This run uses the ASAP7 PDK with modified .lib files. The gates' delay, capacitance and power values were changed, so the results differ from those of the original ASAP7. The other PDK files (.lef, .gds, wire RC) are unchanged.

### config.mk
export PLATFORM = asap7
export DESIGN_NAME = led_seq_ctrl
export DESIGN_NICKNAME = d
export VERILOG_FILES = /design/src/rtl/led_seq_ctrl.sv
export SDC_FILE = /design/constraint.sdc
export NUM_CORES = 1
export LEC_CHECK = 0
export BUFFER_PORTS_ARGS = -buffer_cell BUFx4_ASAP7_75t_R
export CAP_MARGIN = 20
export CORE_UTILIZATION = 55
export CORNER = TC
export DETAILED_ROUTE_END_ITERATION = 10
export PLACE_DENSITY = 0.74
export SLEW_MARGIN = 20
export SYNTH_ARGS = -nofsm -noshare
export SYNTH_HDL_FRONTEND = slang
export SYNTH_SLANG_ARGS = --single-unit
export TC_NLDM_LIB_FILES = /design/modified/asap7sc7p5t_AO_RVT_TT_nldm_211120.lib /design/modified/asap7sc7p5t_INVBUF_RVT_TT_nldm_220122.lib /design/modified/asap7sc7p5t_OA_RVT_TT_nldm_211120.lib /design/modified/asap7sc7p5t_SIMPLE_RVT_TT_nldm_211120.lib /design/modified/asap7sc7p5t_SEQ_RVT_TT_nldm_220123.lib
### constraint.sdc
# times in ps, capacitances in fF
create_clock -name clk_i -period 460 [get_ports clk_i]
set_clock_uncertainty 15 [all_clocks]
set_input_delay 92 -clock clk_i [delete_from_list [all_inputs] [get_ports clk_i]]
set_output_delay 92 -clock clk_i [all_outputs]
set_load 3 [all_outputs]
### src/rtl/led_seq_ctrl.sv
// led_seq_ctrl: debounced two-switch LED pattern sequencer (OFF/BLINK/SHIFT/COUNT)
module led_seq_ctrl #(
  parameter int N_LED      = 8,
  parameter int TICK_DIV   = 25_000_000,
  parameter int DEB_CYCLES = 1_000_000
) (
  input  logic             clk_i,
  input  logic             rst_i,
  input  logic             sw_mode_i,
  input  logic             sw_hold_i,
  output logic [N_LED-1:0] led_o,
  output logic [1:0]       mode_o,
  output logic             tick_o
);
  localparam int CW = $clog2(DEB_CYCLES + 1);
  localparam int TW = $clog2(TICK_DIV);
  typedef enum logic [1:0] {OFF, BLINK, SHIFT, COUNT} state_e;
  state_e state_q, state_d;
  logic [1:0] s1_q, s2_q, deb_q, deb_d;
  logic [CW-1:0] cnt_q [2];
  logic [CW-1:0] cnt_d [2];
  logic mdly_q;
  logic [TW-1:0] tcnt_q, tcnt_d;
  logic tick_q, tick_d;
  logic [N_LED-1:0] led_q, led_d;
  logic dir_q, dir_d;
  logic adv, step, twrap;
  always_comb begin
    for (int i = 0; i < 2; i++) begin
      deb_d[i] = deb_q[i];
      cnt_d[i] = '0;
      if (s2_q[i] != deb_q[i]) begin
        if (cnt_q[i] == CW'(DEB_CYCLES - 1)) deb_d[i] = s2_q[i];
        else cnt_d[i] = cnt_q[i] + 1'b1;
      end
    end
    adv    = deb_q[0] & ~mdly_q;
    step   = tick_q & ~deb_q[1] & ~adv;
    twrap  = tcnt_q == TW'(TICK_DIV - 1);
    tcnt_d = (adv || twrap) ? '0 : tcnt_q + 1'b1;
    // a mode change restarts the step interval, so a pending wrap must not strobe
    tick_d  = twrap & ~adv;
    state_d = state_q;
    led_d   = led_q;
    dir_d   = dir_q;
    if (adv) begin
      state_d = state_e'(state_q + 2'd1);
      led_d   = (state_d == BLINK) ? '1 : (state_d == SHIFT) ? N_LED'(1) : '0;
      dir_d   = (state_d == SHIFT) ? 1'b0 : dir_q;
    end else if (step) begin
      case (state_q)
        BLINK: led_d = ~led_q;
        SHIFT: begin
          dir_d = dir_q ? ~led_q[0] : led_q[N_LED-1];
          led_d = dir_d ? led_q >> 1 : led_q << 1;
        end
        COUNT: led_d = led_q + 1'b1;
        default: led_d = '0;
      endcase
    end
  end
  always_ff @(posedge clk_i) begin
    if (rst_i) begin
      s1_q    <= '0;
      s2_q    <= '0;
      deb_q   <= '0;
      cnt_q   <= '{default: '0};
      mdly_q  <= 1'b0;
      tcnt_q  <= '0;
      tick_q  <= 1'b0;
      state_q <= OFF;
      led_q   <= '0;
      dir_q   <= 1'b0;
    end else begin
      s1_q    <= {sw_hold_i, sw_mode_i};
      s2_q    <= s1_q;
      deb_q   <= deb_d;
      cnt_q   <= cnt_d;
      mdly_q  <= deb_q[0];
      tcnt_q  <= tcnt_d;
      tick_q  <= tick_d;
      state_q <= state_d;
      led_q   <= led_d;
      dir_q   <= dir_d;
    end
  end
  assign led_o  = led_q;
  assign mode_o = state_q;
  assign tick_o = tick_q;
endmodule

### asap7_excerpts/config.mk
# Excerpt of asap7/config.mk
# The design's config.mk overrides what is set with ?=.
export DONT_USE_CELLS          = *x1p*_ASAP7* *xp*_ASAP7*
export DONT_USE_CELLS          += SDF* ICG*
export PLACE_DENSITY ?= 0.60
export MIN_ROUTING_LAYER       ?= M2
export MIN_CLK_ROUTING_LAYER   ?= M4
export MAX_ROUTING_LAYER       ?= M7
### asap7_excerpts/tech.lef
# Excerpt of asap7/lef/asap7_tech_1x_201209.lef
LAYER M1
  TYPE ROUTING ;
  DIRECTION VERTICAL ;
  PITCH 0.036 ;
  WIDTH 0.018 ;
END M1
LAYER M2
  TYPE ROUTING ;
  DIRECTION HORIZONTAL ;
  WIDTH 0.018 ;
  PITCH 0.045 0.036 ;
END M2
LAYER M3
  TYPE ROUTING ;
  DIRECTION VERTICAL ;
  PITCH 0.036 ;
  WIDTH 0.018 ;
END M3
LAYER M4
  TYPE ROUTING ;
  DIRECTION HORIZONTAL ;
  PITCH 0.048 ;
  WIDTH 0.024 ;
END M4
LAYER M5
  TYPE ROUTING ;
  DIRECTION VERTICAL ;
  PITCH 0.048 ;
  WIDTH 0.024 ;
END M5
LAYER M6
  TYPE ROUTING ;
  DIRECTION HORIZONTAL ;
  PITCH 0.064 ;
  WIDTH 0.032 ;
END M6
LAYER M7
  TYPE ROUTING ;
  DIRECTION VERTICAL ;
  PITCH 0.064 ;
  WIDTH 0.032 ;
  TYPE ROUTING ;
  DIRECTION VERTICAL ;
END M7
# Excerpt of asap7/lef/asap7sc7p5t_28_R_1x_220121a.lef
SITE asap7sc7p5t
  CLASS CORE ;
  SIZE 0.054 BY 0.270 ;
END asap7sc7p5t
### asap7_excerpts/setRC.tcl
# Excerpt of asap7/setRC.tcl
# Resistance in kohm and capacitance in fF, per um of wire. Final timing uses extracted values instead.
set_layer_rc -layer M2 -resistance 4.62311E-02 -capacitance 1.84542E-01
set_layer_rc -layer M3 -resistance 3.63251E-02 -capacitance 1.53955E-01
set_layer_rc -layer M4 -resistance 2.03083E-02 -capacitance 1.89434E-01
set_layer_rc -layer M5 -resistance 1.93005E-02 -capacitance 1.71593E-01
set_layer_rc -layer M6 -resistance 1.18619E-02 -capacitance 1.76146E-01
set_layer_rc -layer M7 -resistance 1.25311E-02 -capacitance 1.47030E-01
set_wire_rc -signal -resistance 3.23151E-02 -capacitance 1.73323E-01
set_wire_rc -clock -resistance 5.13971E-02 -capacitance 1.44549E-01
### asap7_excerpts/modified/cells.lib
/* modified .lib: these are not the original PDK's values */
/* An excerpt, not the whole library; the values are the modified ones that the flow read. Cells:
   for some kinds of gate, the type with the most total area after synthesis (run 1). It also covers
   part of the worst setup path after layout (run 1). Delay tables are given for some arcs of that
   path, cut to the rows and columns near its slews and loads. Of an arc's conditions, only those
   that set its delay on the path are kept. Further tables are examples, with their first few index
   points only. Units and nominal conditions, the same in each file, are given once. Other cells,
   attributes and tables are omitted. */
/* /design/modified/asap7sc7p5t_AO_RVT_TT_nldm_211120.lib (modified) */
library (asap7sc7p5t_AO_RVT_TT_nldm_211120) {
  delay_model : table_lookup;
  capacitive_load_unit (1,ff);
  leakage_power_unit : "1pW";
  time_unit : "1ps";
  voltage_unit : "1V";
  input_threshold_pct_fall : 50;
  input_threshold_pct_rise : 50;
  nom_voltage : 0.7;
  output_threshold_pct_fall : 50;
  output_threshold_pct_rise : 50;
  slew_lower_threshold_pct_fall : 10;
  slew_lower_threshold_pct_rise : 10;
  slew_upper_threshold_pct_fall : 90;
  slew_upper_threshold_pct_rise : 90;
  lu_table_template (delay_template_7x7_x1) {
    variable_1 : input_net_transition;
    variable_2 : total_output_net_capacitance;
  }
  cell (AOI211x1_ASAP7_75t_R) {
    area : 0.17496;
    pin (Y) {
      direction : output;
      function : "(!A1 * !B * !C) + (!A2 * !B * !C)";
      timing () {
        related_pin : "A1";
        timing_sense : negative_unate;
        timing_type : combinational;
        cell_fall (delay_template_7x7_x1) {
          index_1 ("20, 40");
          index_2 ("5.76, 11.52, 23.04");
          values ( \
            "36.2364, 61.4268, 111.761", \
            "39.9794, 65.2038, 115.616" \
          );
        }
      }
    }
    pin (A1) {
      direction : input;
      capacitance : 1.08418;
    }
    pin (A2) {
      direction : input;
      capacitance : 1.19468;
    }
    pin (B) {
      direction : input;
      capacitance : 1.16249;
    }
    pin (C) {
      direction : input;
      capacitance : 1.27273;
    }
  }
  cell (AOI221x1_ASAP7_75t_R) {
    area : 0.20412;
    leakage_power () {
      value : 87.7872;
    }
    pin (Y) {
      direction : output;
      function : "(!A1 * !B1 * !C) + (!A1 * !B2 * !C) + (!A2 * !B1 * !C) + (!A2 * !B2 * !C)";
    }
    pin (A1) {
      direction : input;
      capacitance : 1.16461;
    }
    pin (A2) {
      direction : input;
      capacitance : 1.10281;
    }
    pin (B1) {
      direction : input;
      capacitance : 1.16419;
    }
    pin (B2) {
      direction : input;
      capacitance : 1.11026;
    }
    pin (C) {
      direction : input;
      capacitance : 1.14742;
    }
  }
}
/* /design/modified/asap7sc7p5t_INVBUF_RVT_TT_nldm_220122.lib (modified) */
library (asap7sc7p5t_INVBUF_RVT_TT_nldm_211120) {
  lu_table_template (delay_template_7x7_x1) {
    variable_1 : input_net_transition;
    variable_2 : total_output_net_capacitance;
  }
  cell (BUFx2_ASAP7_75t_R) {
    area : 0.0729;
    leakage_power () {
      value : 100.955;
    }
    pin (Y) {
      direction : output;
      function : "A";
      timing () {
        related_pin : "A";
        timing_sense : positive_unate;
        timing_type : combinational;
        cell_rise (delay_template_7x7_x1) {
          index_1 ("5, 10");
          index_2 ("1.44, 2.88");
          values ( \
            "10.4549, 12.5018", \
            "11.5523, 13.5562" \
          );
        }
      }
    }
    pin (A) {
      direction : input;
      capacitance : 0.560993;
    }
  }
  cell (INVx1_ASAP7_75t_R) {
    area : 0.04374;
    leakage_power () {
      value : 23.533;
    }
    pin (Y) {
      direction : output;
      function : "!A";
      timing () {
        related_pin : "A";
        timing_sense : negative_unate;
        timing_type : combinational;
        cell_rise (delay_template_7x7_x1) {
          index_1 ("10, 20, 40, 80");
          index_2 ("0.72, 1.44");
          values ( \
            "5.74158, 7.66649", \
            "7.65151, 10.0773", \
            "10.3553, 13.6611", \
            "13.9153, 18.5614" \
          );
        }
      }
    }
    pin (A) {
      direction : input;
      capacitance : 0.836903;
    }
  }
}
/* /design/modified/asap7sc7p5t_OA_RVT_TT_nldm_211120.lib (modified) */
library (asap7sc7p5t_OA_RVT_TT_nldm_211120) {
  lu_table_template (delay_template_7x7_x1) {
    variable_1 : input_net_transition;
    variable_2 : total_output_net_capacitance;
  }
  cell (OA211x2_ASAP7_75t_R) {
    area : 0.11664;
    pin (Y) {
      direction : output;
      function : "(A1 * B * C) + (A2 * B * C)";
      timing () {
        related_pin : "C";
        timing_sense : positive_unate;
        timing_type : combinational;
        when : "(A1 * A2 * B)";
        cell_fall (delay_template_7x7_x1) {
          index_1 ("160, 320");
          index_2 ("1.44, 2.88");
          values ( \
            "51.8994, 54.6572", \
            "71.052, 74.3334" \
          );
        }
      }
    }
    pin (A1) {
      direction : input;
      capacitance : 0.512497;
    }
    pin (A2) {
      direction : input;
      capacitance : 0.542753;
    }
    pin (B) {
      direction : input;
      capacitance : 0.413503;
    }
    pin (C) {
      direction : input;
      capacitance : 0.424677;
    }
  }
  cell (OAI21x1_ASAP7_75t_R) {
    area : 0.11664;
    leakage_power () {
      value : 127.477;
    }
    pin (Y) {
      direction : output;
      function : "(!A1 * !A2) + (!B)";
    }
    pin (A1) {
      direction : input;
      capacitance : 1.16802;
    }
    pin (A2) {
      direction : input;
      capacitance : 1.00012;
    }
    pin (B) {
      direction : input;
      capacitance : 1.31322;
    }
  }
}
/* /design/modified/asap7sc7p5t_SIMPLE_RVT_TT_nldm_211120.lib (modified) */
library (asap7sc7p5t_SIMPLE_RVT_TT_nldm_211120) {
  lu_table_template (delay_template_7x7_x1) {
    variable_1 : input_net_transition;
    variable_2 : total_output_net_capacitance;
  }
  power_lut_template (power_template_7x7_x1) {
    variable_1 : input_transition_time;
    variable_2 : total_output_net_capacitance;
  }
  cell (AND3x1_ASAP7_75t_R) {
    area : 0.08748;
    leakage_power () {
      value : 81.6156;
    }
    pin (Y) {
      direction : output;
      function : "(A * B * C)";
      internal_power () {
        related_pin : "C";
        rise_power (power_template_7x7_x1) {
          index_1 ("5, 10, 20");
          index_2 ("0.72, 1.44");
          values ( \
            "0.0663434, 0.0692374", \
            "0.0641617, 0.0669231", \
            "0.0609454, 0.0634508" \
          );
        }
      }
    }
    pin (A) {
      direction : input;
      capacitance : 0.660526;
    }
    pin (B) {
      direction : input;
      capacitance : 0.619377;
    }
    pin (C) {
      direction : input;
      capacitance : 0.618565;
    }
  }
  cell (AND5x1_ASAP7_75t_R) {
    area : 0.11664;
    pin (Y) {
      direction : output;
      function : "(A * B * C * D * E)";
      timing () {
        related_pin : "D";
        timing_sense : positive_unate;
        timing_type : combinational;
        cell_rise (delay_template_7x7_x1) {
          index_1 ("5, 10");
          index_2 ("5.76, 11.52");
          values ( \
            "48.1151, 66.9386", \
            "48.9926, 67.817" \
          );
        }
      }
    }
    pin (A) {
      direction : input;
      capacitance : 0.577308;
    }
    pin (B) {
      direction : input;
      capacitance : 0.523781;
    }
    pin (C) {
      direction : input;
      capacitance : 0.522742;
    }
    pin (D) {
      direction : input;
      capacitance : 0.524354;
    }
    pin (E) {
      direction : input;
      capacitance : 0.565627;
    }
  }
  cell (NAND2x1_ASAP7_75t_R) {
    area : 0.08748;
    leakage_power () {
      value : 72.076;
    }
    pin (Y) {
      direction : output;
      function : "(!A) + (!B)";
      timing () {
        related_pin : "A";
        timing_sense : negative_unate;
        timing_type : combinational;
        cell_rise (delay_template_7x7_x1) {
          index_1 ("5, 10, 20");
          index_2 ("0.72, 1.44");
          values ( \
            "8.40545, 10.8065", \
            "9.79493, 12.2747", \
            "12.7581, 15.1911" \
          );
        }
      }
      internal_power () {
        related_pin : "B";
        rise_power (power_template_7x7_x1) {
          index_1 ("5, 10");
          index_2 ("0.72, 1.44, 2.88");
          values ( \
            "0.118276, 0.122981, 0.126792", \
            "0.113623, 0.117309, 0.121573" \
          );
        }
      }
    }
    pin (A) {
      direction : input;
      capacitance : 1.33675;
    }
    pin (B) {
      direction : input;
      capacitance : 1.33695;
    }
  }
  cell (NOR2x1_ASAP7_75t_R) {
    area : 0.08748;
    leakage_power () {
      value : 71.3946;
    }
    pin (Y) {
      direction : output;
      function : "(!A * !B)";
      timing () {
        related_pin : "A";
        timing_sense : negative_unate;
        timing_type : combinational;
        cell_rise (delay_template_7x7_x1) {
          index_1 ("5, 10, 20");
          index_2 ("0.72, 1.44");
          values ( \
            "5.41275, 7.04902", \
            "6.28966, 7.93885", \
            "7.68195, 9.51706" \
          );
        }
      }
    }
    pin (A) {
      direction : input;
      capacitance : 1.02139;
    }
    pin (B) {
      direction : input;
      capacitance : 1.03752;
    }
  }
  cell (OR3x1_ASAP7_75t_R) {
    area : 0.08748;
    leakage_power () {
      value : 75.0777;
    }
    pin (Y) {
      direction : output;
      function : "(A) + (B) + (C)";
    }
    pin (A) {
      direction : input;
      capacitance : 0.65066;
    }
    pin (B) {
      direction : input;
      capacitance : 0.608368;
    }
    pin (C) {
      direction : input;
      capacitance : 0.608683;
    }
  }
  cell (OR4x1_ASAP7_75t_R) {
    area : 0.10206;
    pin (Y) {
      direction : output;
      function : "(A) + (B) + (C) + (D)";
      timing () {
        related_pin : "A";
        timing_sense : positive_unate;
        timing_type : combinational;
        cell_fall (delay_template_7x7_x1) {
          index_1 ("10, 20, 40");
          index_2 ("2.88, 5.76, 11.52");
          values ( \
            "31.9863, 40.1514, 54.7431", \
            "33.6979, 41.8719, 56.4837", \
            "37.8805, 46.061, 60.6621" \
          );
        }
      }
    }
    pin (A) {
      direction : input;
      capacitance : 0.655793;
    }
    pin (B) {
      direction : input;
      capacitance : 0.60704;
    }
    pin (C) {
      direction : input;
      capacitance : 0.602555;
    }
    pin (D) {
      direction : input;
      capacitance : 0.623955;
    }
  }
  cell (XOR2x2_ASAP7_75t_R) {
    area : 0.16038;
    leakage_power () {
      value : 112.469;
    }
    pin (Y) {
      direction : output;
      function : "(A * !B) + (!A * B)";
      timing () {
        related_pin : "A";
        timing_sense : positive_unate;
        timing_type : combinational;
        when : "!B";
        cell_rise (delay_template_7x7_x1) {
          index_1 ("5, 10, 20");
          index_2 ("1.44, 2.88, 5.76");
          values ( \
            "18.8138, 22.0046, 27.473", \
            "19.7991, 22.9876, 28.4559", \
            "21.6259, 24.7996, 30.2488" \
          );
        }
      }
    }
    pin (A) {
      direction : input;
      capacitance : 0.874795;
    }
    pin (B) {
      direction : input;
      capacitance : 0.923429;
    }
  }
}
/* /design/modified/asap7sc7p5t_SEQ_RVT_TT_nldm_220123.lib (modified) */
library (asap7sc7p5t_SEQ_RVT_TT_nldm_220123) {
  lu_table_template (delay_template_7x7) {
    variable_1 : input_net_transition;
    variable_2 : total_output_net_capacitance;
  }
  power_lut_template (passive_power_template_7x1) {
    variable_1 : input_transition_time;
  }
  cell (DFFHQNx1_ASAP7_75t_R) {
    area : 0.2916;
    leakage_power () {
      value : 181.492;
    }
    pin (QN) {
      direction : output;
      function : "IQN";
      timing () {
        related_pin : "CLK";
        timing_sense : non_unate;
        timing_type : rising_edge;
        cell_fall (delay_template_7x7) {
          index_1 ("20, 40");
          index_2 ("1.44, 2.88, 5.76");
          values ( \
            "30.6017, 35.1749, 42.0113", \
            "33.6979, 38.2702, 45.1077" \
          );
        }
      }
    }
    pin (CLK) {
      direction : input;
      capacitance : 0.484231;
      internal_power () {
        when : "(!D * !QN)";
        fall_power (passive_power_template_7x1) {
          index_1 ("5, 10, 20");
          values ( \
            "0.579575, 0.576109, 0.570151" \
          );
        }
      }
    }
    pin (D) {
      direction : input;
      capacitance : 0.569998;
    }
    ff (IQN,IQNN) {
      clocked_on : "CLK";
      next_state : "!D";
    }
  }
}
The following results are with the modified .lib, not the original.
; Cells and area after synthesis (run 1), for the excerpt's cell types
[synth_cell_usage]
columns = lib_cell, n, total_area_um2
row1 = DFFHQNx1, 84, 24.494
row2 = AND3x1, 48, 4.199
row3 = NAND2x1, 39, 3.412
row4 = OR3x1, 39, 3.412
row5 = OAI21x1, 20, 2.333
row6 = OR4x1, 19, 1.939
row7 = XOR2x2, 9, 1.443
row8 = AOI221x1, 7, 1.429
row9 = OA211x2, 12, 1.400
row10 = BUFx2, 19, 1.385
row11 = INVx1, 29, 1.268
row12 = NOR2x1, 13, 1.137
row13 = AND5x1, 3, 0.350
row14 = AOI211x1, 2, 0.350
row15 = other types (15), 88, 9.200
row16 = all cells, 431, 57.751

; Cell delays on the worst setup path of the routed design (run 1)
; Extracted parasitics: loads include the wires, and delays are computed at the effective capacitance, not at the whole load.
[layout_launch]
path_type = flip-flop to flip-flop
launch_clock_arrival_ps = 39.5
[layout_path_arcs]
columns = lib_cell, arc, edges, wire_delay_in_ps, in_slew_ps, fanout, output_load_fF, cell_delay_ps, out_arrival_ps
row1 = DFFHQNx1, CLK to QN, rise to fall, 0.0, 27.4, 5, 4.38, 39.6, 79.1
row2 = OR4x1, A to Y, fall to fall, 0.5, 26.0, 4, 2.95, 35.0, 114.7
row3 = INVx1, A to Y, fall to rise, 0.2, 22.3, 1, 0.58, 7.5, 122.3
row4 = AND5x1, D to Y, rise to rise, 0.0, 7.8, 2, 1.94, 36.1, 158.5
row5 = AOI211x1, A1 to Y, rise to fall, 0.2, 21.3, 22, 15.77, 79.2, 237.8
row6 = OA211x2, C to Y, fall to fall, 2.5, 165.2, 1, 0.62, 50.9, 291.2
[layout_path_end]
t_arrival_ps = 291.3
t_required_ps = 481.7
path_slack_ps = 190.5

The following results are with the modified .lib, not the original.
==> results of run 1 <==
critical path, cell delays in order (launching register included):
cell	delay, ps
DFFHQNx1_ASAP7_75t_R	40
OR4x1_ASAP7_75t_R	35
INVx1_ASAP7_75t_R	7
AND5x1_ASAP7_75t_R	36
AOI211x1_ASAP7_75t_R	79
OA211x2_ASAP7_75t_R	51
cell usage after synthesis:
library cell	n	area, um2
NAND2x1_ASAP7_75t_R	39	3.41
AND4x1_ASAP7_75t_R	9	0.919
BUFx3_ASAP7_75t_R	1	0.0875
AOI211x1_ASAP7_75t_R	2	0.350
NOR3x1_ASAP7_75t_R	2	0.321
AOI221x1_ASAP7_75t_R	7	1.43
AND2x2_ASAP7_75t_R	22	1.92
NOR2x1_ASAP7_75t_R	13	1.14
INVx1_ASAP7_75t_R	29	1.27
OA33x2_ASAP7_75t_R	1	0.146
OAI21x1_ASAP7_75t_R	20	2.33
AND3x2_ASAP7_75t_R	1	0.102
AOI21x1_ASAP7_75t_R	4	0.467
NAND3x1_ASAP7_75t_R	1	0.160
AND5x1_ASAP7_75t_R	3	0.350
OR5x1_ASAP7_75t_R	6	0.700
AOI22x1_ASAP7_75t_R	1	0.146
AO221x1_ASAP7_75t_R	1	0.146
OR4x1_ASAP7_75t_R	19	1.94
OA211x2_ASAP7_75t_R	12	1.40
OR2x2_ASAP7_75t_R	15	1.31
DFFHQNx1_ASAP7_75t_R	84	24.5
OA21x2_ASAP7_75t_R	6	0.612
AO21x1_ASAP7_75t_R	10	0.875
XNOR2x2_ASAP7_75t_R	8	1.28
BUFx2_ASAP7_75t_R	19	1.39
AND3x1_ASAP7_75t_R	48	4.20
XOR2x2_ASAP7_75t_R	9	1.44
OR3x1_ASAP7_75t_R	39	3.41
where the power goes:
group          internal [W]   total [W]  switching (W)
Combinational    0.00000241  0.00000665     0.00000421
Sequential         0.000218    0.000220     0.00000155
Clock             0.0000190    0.000100      0.0000812
routing by layer:
metal | global-route usage [%] | vias to the layer above
M4 | 1.60 | 20
M6 | 0 | 0
M2 | 17.5 | 1992
M5 | 2.65 | 0
M1 | - | 1529
M3 | 13.6 | 130
M7 | 0 | -
registers in the layout, summed over array words and instances (netlist names):
name / cells
dir_q: 1
cnt_q: 40
mdly_q: 1
tcnt_q: 25
deb_q: 2
led_o: 8
s2_q: 2
s1_q: 2
mode_o: 2
tick_o: 1
cell families (layout without fill, tap and decap cells):
kind of cell,count (synthesis),in the layout
compound gates,64,64
xor+xnor,17,17
simple gates,217,217
buf+inv,49,59
flops,84,84
final cells by class:
type                       count  area (um2)  share of cell area, %
clock inverter                 7       0.525                  0.860
tap                           74        2.16                   3.53
sequential                    84        24.5                   40.1
timing repair buffer          14        1.43                   2.34
clock buffer                   9       0.656                   1.07
inverter                      29        1.27                   2.08
multi-input combinational    298        30.5                   50.0
worst paths after layout:
kind / endpoint / slack (ps)
min reg2reg: s2_q[1] / 9
min: s2_q[1] / 9
max reg2reg: tcnt_q[23] / 190
max: tcnt_q[23] / 190
metrics by stage:
step	setup slack [ps]	cells	hold slack, ps	total power [W]
6_report	190	515	9.21	0.000326
2_1_floorplan	233	431	10.1	0.000235
3_5_place_dp	193	499	10.3	0.000236
3_3_place_gp	193	499	10.5	0.000236
4_1_cts	190	515	9.53	0.000329
5_1_grt	178	515	10.1	0.000335
==> PnR_summary.wiki, run 1 <==
{| class="wikitable"
! Metric !! Value
|-
| Worst hold path type || flop to flop
|-
| Most common cell after layout, fill and taps aside || DFFHQNx1_ASAP7_75t_R
|-
| Clock edge transition at the registers on the reported setup and hold paths || 28 ps
|-
| Syn Inst Count || about 430
|-
| Crit path launch type || flop
|-
| Number of standard-cell rows in the floorplan || 37
|-
| Crit share post-route || between 50 and 60%
|-
| Achievable Freq || 3710 MHz
|-
| Hold-critical path depth || 1
|-
| Detailed-routed wire length on M3 || 395 um
|-
| Layout overhead on the synthesized area || 5.71%
|-
| Overflow left after global routing || 0
|-
| Wirelength per Cell || 1.61 um
|-
| Antenna cells || 0
|-
| Launch instance of the worst min-delay path || s1_q[1]
|-
| Headroom to the max-slew limit || 47.1%
|-
| Arrival @ worst endpoint || 291 ps
|-
| Actual transition at the worst max-transition pin || 169 ps
|-
| Crit end category || flop
|-
| Initial standard-cell utilization of the core || between 50% and 60%
|-
| Main combinational cell family by area after synthesis || simple AND/OR/NAND/NOR gates
|-
| Total wire length after detailed routing || 827 um
|-
| Pwr Density || 5350 nW/um2
|-
| Setup violations, final || 0
|-
| Length in cells of the worst reg-to-reg path || 5
|-
| Count of warnings emitted by yosys || 1
|-
| Number of different library cells in the post-synthesis netlist || 29
|-
| Result of the run || complete, no violations
|-
| Count of final max-slew check failures || 0
|-
| Final Cell Area || 61.0 um2
|-
| Total clock sinks || 84
|-
| Top-level port count || 15
|-
| Fraction of final layout cells sized beyond drive strength 1 || 23.6%
|-
| Synthesized Nets || ~440
|-
| Placement Cell Area || 59.9 um2
|-
| WL M2 || about 370 um
|-
| Number of hold-slack violations in the final timing report || 0
|-
| RSZ-0062 raised after global routing || false
|-
| Number of nets in the layout || 440
|-
| Number of setup buffers added after CTS || 0
|-
| Half-perimeter wire length of the detailed placement result || just under 600 um
|-
| Gpl congestion || 0.529
|-
| Post-synthesis instance area || 57.8 um2
|-
| Post-cts gate resize count || 0
|-
| Count of maximum capacitance violations || 0
|-
| Critical Path Start || tcnt_q[11]
|-
| Flop and latch count out of synthesis || 84
|-
| Number of vias in the routed layout || 3671
|-
| Complex-gate fraction of the synthesized area || 13.7%
|-
| CP Class || flop to flop
|-
| End-of-flow core utilization || between 50 and 60%
|-
| Clock buffer count from CTS || 9
|-
| Startpoint of the worst-slack reg-to-reg timing path || tcnt_q[11]
|-
| Number of nets still failing antenna checks after routing || 0
|-
| Later-pin clock latency in the skew report || 40 ps
|-
| Area enclosed by the die boundary || between 100 and 150 um2
|-
| Number of global-route vias before repair || 3446
|-
| TritonCTS clock tree || built
|-
| Share of synthesized area occupied by flip-flops and latches || 42.4%
|-
| Required @ worst endpoint || 482 ps
|-
| Height of the chip || 12.2 um
|-
| Avg Inst Size Synth || 0.134 um2
|-
| Die X || 12.2 um
|-
| M4 routed WL || 43 um
|-
| Vias per std cell || between 7 and 8
|-
| Leak || 42.6 nW
|-
| TritonRoute pass-1 iters || 3
|-
| Post-route setup TNS || 0 ps
|-
| Xor and xnor fraction of the mapped netlist area || 4.72%
|-
| Fillcell total || 530
|-
| GRT Resource Usage Total || about 7.2%
|-
| # DRC || 0
|-
| Hold buffer count at cts || 0
|-
| Number of port buffers || 14
|-
| Worst IR drop on VDD || 2310 uV
|-
| Wire length of the first global-routing pass || 1470 um
|-
| Area of the core || 102 um2
|-
| Most frequent cells in the layout || DFFHQNx1_ASAP7_75t_R, AND3x1_ASAP7_75t_R, OR3x1_ASAP7_75t_R, NAND2x1_ASAP7_75t_R, INVx1_ASAP7_75t_R
|-
| Maximum clock path buffer count || 2
|-
| Maximum number of pins on one net before global-route repair || 23
|-
| Deepest level of the CTS H-tree || 3
|-
| Root Buffer Master || BUFx2_ASAP7_75t_R
|-
| Initial DRC Count || 110
|-
| Simple-Gate Fraction of Synth Area || 34.4%
|-
| Largest fanout on the critical path || 22
|-
| Adder-cell share of the synthesized area || 0%
|-
| Highest routed metal layer || M5
|-
| Final critical path time including I/O delays and setup || 270 ps
|}
(Power assumes the default switching activity.)
==> run 2: changes to the inputs <==
clock period = 260 ps   (was 460 ps; I/O delays follow)
The following results are with the modified .lib, not the original.
==> PnR_summary.wiki, run 2 (same netlist as run 1, synthesis figures left out) <==
{| class="wikitable"
! Metric !! Value
|-
| Achievable Freq || 4300 MHz (was 3710 MHz)
|-
| Worst hold path type || flop to flop (unchanged)
|-
| Crit share post-route || 89.5% (was 58.6%)
|-
| Count of maximum capacitance violations || 0 (unchanged)
|-
| Initial standard-cell utilization of the core || 56.6% (unchanged)
|-
| Area of the core || 102 um2 (unchanged)
|-
| Number of nets still failing antenna checks after routing || 0 (unchanged)
|-
| Leak || 43.6 nW (was 42.6 nW)
|-
| Total wire length after detailed routing || 857 um (was 827 um)
|-
| Gpl congestion || 0.510 (was 0.529)
|-
| Layout overhead on the synthesized area || 6.79% (was 5.71%)
|-
| Final critical path time including I/O delays and setup || 233 ps (was 270 ps)
|-
| Crit end category || flop (unchanged)
|-
| Required @ worst endpoint || 282 ps (was 482 ps)
|-
| Hold buffer count at cts || 0 (unchanged)
|-
| Headroom to the max-slew limit || 73.7% (was 47.1%)
|-
| CP Class || flop to flop (unchanged)
|-
| Height of the chip || 12.2 um (unchanged)
|-
| Worst setup margin || 27.2 ps (was 190 ps)
|-
| Number of standard-cell rows in the floorplan || 37 (unchanged)
|-
| Count of final max-slew check failures || 0 (unchanged)
|-
| Root Buffer Master || BUFx2_ASAP7_75t_R (unchanged)
|-
| Min Hold Slack || 7.79 ps (was 9.21 ps)
|-
| Post-route setup TNS || 0 ps (unchanged)
|-
| Vias per std cell || 7.05 (was 7.13)
|-
| Most frequent cells in the layout || DFFHQNx1_ASAP7_75t_R, AND3x1_ASAP7_75t_R, OR3x1_ASAP7_75t_R, NAND2x1_ASAP7_75t_R, INVx1_ASAP7_75t_R (unchanged)
|-
| Number of hold-slack violations in the final timing report || 0 (unchanged)
|-
| Clock edge transition at the registers on the reported setup and hold paths || 25 ps (was 28 ps)
|-
| Setup violations, final || 0 (unchanged)
|-
| Inst Count DP || 504 (was 499)
|-
| Arrival @ worst endpoint || 255 ps (was 291 ps)
|-
| Final cell count without fillers || 520 (was 515)
|-
| Largest fanout on the critical path || 19 (was 22)
|-
| Die X || 12.2 um (unchanged)
|-
| Overflow left after global routing || 0 (unchanged)
|-
| GRT Resource Usage Total || 7.38% (was 7.21%)
|-
| End-of-flow core utilization || 60.5% (was 59.9%)
|-
| Fraction of final layout cells sized beyond drive strength 1 || 24.4% (was 23.6%)
|-
| Flip-flop count of the largest register after layout || 40 (unchanged)
|-
| Number of setup buffers added after CTS || 0 (unchanged)
|-
| Actual transition at the worst max-transition pin || 84.2 ps (was 169 ps)
|-
| Number of vias in the routed layout || 3665 (was 3671)
|-
| Result of the run || complete, no violations (unchanged)
|-
| RSZ-0062 raised after global routing || false (unchanged)
|-
| Maximum number of pins on one net before global-route repair || 23 (unchanged)
|-
| TritonCTS clock tree || built (unchanged)
|-
| Pwr Density || 9560 nW/um2 (was 5350 nW/um2)
|-
| Most common cell after layout, fill and taps aside || DFFHQNx1_ASAP7_75t_R (unchanged)
|-
| Worst slack at placement || 32.1 ps (was 193 ps)
|-
| TritonRoute pass-1 iters || 4 (was 3)
|-
| Antenna cells || 0 (unchanged)
|-
| Maximum clock path buffer count || 2 (unchanged)
|-
| Worst IR drop on VDD || 3060 uV (was 2310 uV)
|-
| Later-pin clock latency in the skew report || 40 ps (about the same)
|-
| Fillcell total || 533 (was 530)
|-
| Largest register by flop count || cnt_q (unchanged)
|-
| Post-cts gate resize count || 0 (unchanged)
|-
| Wire length of the first global-routing pass || 1490 um (was 1470 um)
|-
| Crit path launch type || flop (unchanged)
|-
| Wirelength per Cell || 1.65 um (was 1.61 um)
|-
| Initial DRC Count || 91 (was 110)
|-
| Area enclosed by the die boundary || 150 um2 (unchanged)
|-
| Total clock sinks || 84 (unchanged)
|-
| Number of port buffers || 14 (unchanged)
|-
| Number of global-route vias before repair || 3427 (was 3446)
|-
| Half-perimeter wire length of the detailed placement result || 599 um (was 585 um)
|-
| # DRC || 0 (unchanged)
|-
| Number of nets in the layout || 445 (was 440)
|-
| Top-level port count || 15 (unchanged)
|-
| Deepest level of the CTS H-tree || 3 (unchanged)
|-
| Clock buffer count from CTS || 9 (unchanged)
|}
run 2: path summary, 6_finish.rpt:
| path | from | end | slack, ps | cells after the start |
|---|---|---|---|---|
| setup / recovery | cnt_q[23] | cnt_q[35] | 27 | 5 |
| hold / removal | s1_q[0] | s2_q[0] | 8 | 1 |
| setup reg to reg | cnt_q[23] | cnt_q[35] | 27 | 5 |
| hold reg to reg | s1_q[0] | s2_q[0] | 8 | 1 |
run 2: critical path, stage by stage, from the launching register on:
cell and delay [ps]:
DFFHQNx1_ASAP7_75t_R 35, OR5x1_ASAP7_75t_R 52, NOR2x1_ASAP7_75t_R 11, AND5x1_ASAP7_75t_R 41
NOR3x1_ASAP7_75t_R 34, OA211x2_ASAP7_75t_R 35
run 2: stage by stage:
step	instance area, um2	power, W
detailed placement	60.3	0.000418
floorplan	57.8	0.000416
global route	61.7	0.000605
finish	61.7	0.000590
global placement	60.3	0.000417
CTS	61.7	0.000594
run 2: metal layers:
metal	global-route usage, %	wire, um	up-vias
M2	17.2	370	1980
M5	1.91	16	0
M1	-	-	1539
M7	0	0	-
M3	14.3	413	130
M4	2.73	55	16
M6	0	0	0
run 2: area by class of cell:
cell class | instances | area [um2] | area share (%)
multi-input cells | 298 | 30.5 | 49.5
flip-flops and latches | 84 | 24.5 | 39.7
well taps | 74 | 2.16 | 3.50
repair buffers | 19 | 1.87 | 3.03
inverters | 29 | 1.27 | 2.06
clock buffers | 13 | 1.15 | 1.87
clock inverters | 3 | 0.219 | 0.355
run 2: power breakdown:
| group | internal [W] | leakage, nW | total (W) | switching [W] |
|---|---|---|---|---|
| Clock | 0.0000562 | 1.01 | 0.000189 | 0.000133 |
| Sequential | 0.000386 | 14.5 | 0.000389 | 0.00000277 |
| Combinational | 0.00000447 | 28.0 | 0.0000121 | 0.00000758 |
==> run 3: changes to the inputs <==
RECOVER_POWER = 100   (was not set)
The following results are with the modified .lib, not the original.
==> PnR_summary.wiki, run 3 (same netlist as run 1, synthesis figures left out) <==
{| class="wikitable"
! Metric !! Value
|-
| RSZ-0062 raised after global routing || false (unchanged)
|-
| TritonCTS clock tree || built (unchanged)
|-
| Area of the core || 102 um2 (unchanged)
|-
| Achievable Freq || 4300 MHz (about the same)
|-
| Hold buffer count at cts || 0 (unchanged)
|-
| Crit path launch type || flop (unchanged)
|-
| Clock buffer count from CTS || 9 (unchanged)
|-
| Actual transition at the worst max-transition pin || 85.6 ps (was 84.2 ps)
|-
| Clock edge transition at the registers on the reported setup and hold paths || 25 ps (about the same)
|-
| Wirelength per Cell || 1.65 um (about the same)
|-
| Number of global-route vias before repair || 3427 (unchanged)
|-
| Worst slack at placement || 32.1 ps (unchanged)
|-
| Arrival @ worst endpoint || 255 ps (about the same)
|-
| Sequential share of power || 66.0% (was 65.9%)
|-
| Top-level port count || 15 (unchanged)
|-
| Leak || 43.3 nW (was 43.6 nW)
|-
| Number of standard-cell rows in the floorplan || 37 (unchanged)
|-
| Post-route setup TNS || 0 ps (unchanged)
|-
| Detailed-routed wire length on M3 || 414 um (was 413 um)
|-
| Deepest level of the CTS H-tree || 3 (unchanged)
|-
| Later-pin clock latency in the skew report || 40 ps (about the same)
|-
| Clock Power Share || 32.0% (about the same)
|-
| Most common cell after layout, fill and taps aside || DFFHQNx1_ASAP7_75t_R (unchanged)
|-
| Maximum number of pins on one net before global-route repair || 23 (unchanged)
|-
| Initial standard-cell utilization of the core || 56.6% (unchanged)
|-
| Die X || 12.2 um (unchanged)
|-
| Worst setup margin || 27.2 ps (about the same)
|-
| Gpl congestion || 0.510 (unchanged)
|-
| Number of port buffers || 14 (unchanged)
|-
| Worst IR drop on VDD || 3110 uV (was 3060 uV)
|-
| Antenna cells || 0 (unchanged)
|-
| Worst hold path type || flop to flop (unchanged)
|-
| Half-perimeter wire length of the detailed placement result || 599 um (unchanged)
|-
| Final critical path time including I/O delays and setup || 233 ps (about the same)
|-
| Number of setup buffers added after CTS || 0 (unchanged)
|-
| Total net switching power || 0.000143 W (about the same)
|-
| TritonRoute pass-1 iters || 4 (unchanged)
|-
| Count of final max-slew check failures || 0 (unchanged)
|-
| Vias per std cell || 7.05 (about the same)
|-
| GRT Resource Usage Total || 7.38% (unchanged)
|-
| Total wire length after detailed routing || 858 um (was 857 um)
|-
| Largest register by flop count || cnt_q (unchanged)
|-
| Final cell count without fillers || 520 (unchanged)
|-
| Post-cts gate resize count || 0 (unchanged)
|-
| Placement Cell Area || 60.3 um2 (unchanged)
|-
| Required @ worst endpoint || 282 ps (about the same)
|-
| Layout overhead on the synthesized area || 6.62% (was 6.79%)
|-
| CP Class || flop to flop (unchanged)
|-
| Root Buffer Master || BUFx2_ASAP7_75t_R (unchanged)
|-
| Height of the chip || 12.2 um (unchanged)
|-
| Largest fanout on the critical path || 19 (unchanged)
|-
| Wire length of the first global-routing pass || 1490 um (unchanged)
|-
| Inst Count DP || 504 (unchanged)
|-
| Result of the run || complete, no violations (unchanged)
|-
| Total clock sinks || 84 (unchanged)
|-
| Fraction of final layout cells sized beyond drive strength 1 || 24.4% (unchanged)
|-
| Crit share post-route || 89.5% (about the same)
|-
| Number of vias in the routed layout || 3666 (was 3665)
|-
| Number of nets in the layout || 445 (unchanged)
|-
| Flip-flop count of the largest register after layout || 40 (unchanged)
|-
| # DRC || 0 (unchanged)
|-
| M4 routed WL || 55 um (unchanged)
|-
| Headroom to the max-slew limit || 73.2% (was 73.7%)
|-
| Area enclosed by the die boundary || 150 um2 (unchanged)
|-
| Maximum clock path buffer count || 2 (unchanged)
|-
| Most frequent cells in the layout || DFFHQNx1_ASAP7_75t_R, AND3x1_ASAP7_75t_R, OR3x1_ASAP7_75t_R, NAND2x1_ASAP7_75t_R, INVx1_ASAP7_75t_R (unchanged)
|-
| Initial DRC Count || 91 (unchanged)
|-
| Net switching share of the total power || 24.3% (was 24.2%)
|-
| Setup violations, final || 0 (unchanged)
|-
| Number of nets still failing antenna checks after routing || 0 (unchanged)
|-
| Count of maximum capacitance violations || 0 (unchanged)
|-
| Number of hold-slack violations in the final timing report || 0 (unchanged)
|-
| Overflow left after global routing || 0 (unchanged)
|-
| Gate power share || 2.0% (about the same)
|-
| Crit end category || flop (unchanged)
|-
| Final Cell Area || 61.6 um2 (was 61.7 um2)
|-
| Tot Pwr || 0.000589 W (was 0.000590 W)
|-
| Internal power || 0.000446 W (was 0.000447 W)
|-
| Pwr Density || 9570 nW/um2 (was 9560 nW/um2)
|-
| WL M2 || 371 um (was 370 um)
|}
[run 3: cell count changes in the layout (fill, tap and decap cells not counted)]
| cell | change |
|---|---|
| BUFx2_ASAP7_75t_R | +6 |
| BUFx3_ASAP7_75t_R | -5 |
| BUFx4_ASAP7_75t_R | -1 |
[run 3: path summary, 6_finish.rpt]
path	cells past startpoint	startpoint	slack (ps)	endpoint
setup / recovery	5	cnt_q[23]	27	cnt_q[35]
hold / removal	1	s1_q[0]	8	s2_q[0]
setup reg to reg	5	cnt_q[23]	27	cnt_q[35]
hold reg to reg	1	s1_q[0]	8	s2_q[0]
[run 3: per-stage QoR]
step / util [%] / hold WS [ps]
floorplan: - / 10.1
global placement: 59.1 / 10.3
detailed placement: 59.1 / 10.4
CTS: 60.5 / 8.19
global route: 60.4 / 8.96
finish: 60.4 / 7.79
[run 3: final cells by class]
cell class / instances / area, um2
fill: 535 / 40.4
multi-input combinational: 298 / 30.5
timing repair buffer: 19 / 1.76
clock buffer: 13 / 1.15
sequential: 84 / 24.5
tap: 74 / 2.16
clock inverter: 3 / 0.219
inverter: 29 / 1.27
[run 3: layer usage]
metal | GRT usage (%) | share of wire [%] | up-vias
M1 | - | - | 1539
M2 | 17.2 | 43 | 1979
M3 | 14.3 | 48 | 132
M4 | 2.73 | 6.4 | 16
M5 | 1.91 | 1.9 | 0
M6 | 0 | 0 | 0
M7 | 0 | 0 | -
[run 3: power by group through the flow]
| stage | Combinational, W | Clock [W] | Sequential, W |
|---|---|---|---|
| global placement | 0.0000120 | 0 | 0.000405 |
| floorplan | 0.0000106 | 0 | 0.000405 |
| finish | 0.0000119 | 0.000189 | 0.000389 |
| global route | 0.0000127 | 0.000203 | 0.000389 |
| CTS | 0.0000122 | 0.000193 | 0.000389 |
| detailed placement | 0.0000121 | 0 | 0.000405 |
[run 3: worst max-delay path: stages (launching register included)]
cell,delay [ps]
DFFHQNx1_ASAP7_75t_R,35
OR5x1_ASAP7_75t_R,52
NOR2x1_ASAP7_75t_R,11
AND5x1_ASAP7_75t_R,41
NOR3x1_ASAP7_75t_R,34
OA211x2_ASAP7_75t_R,35
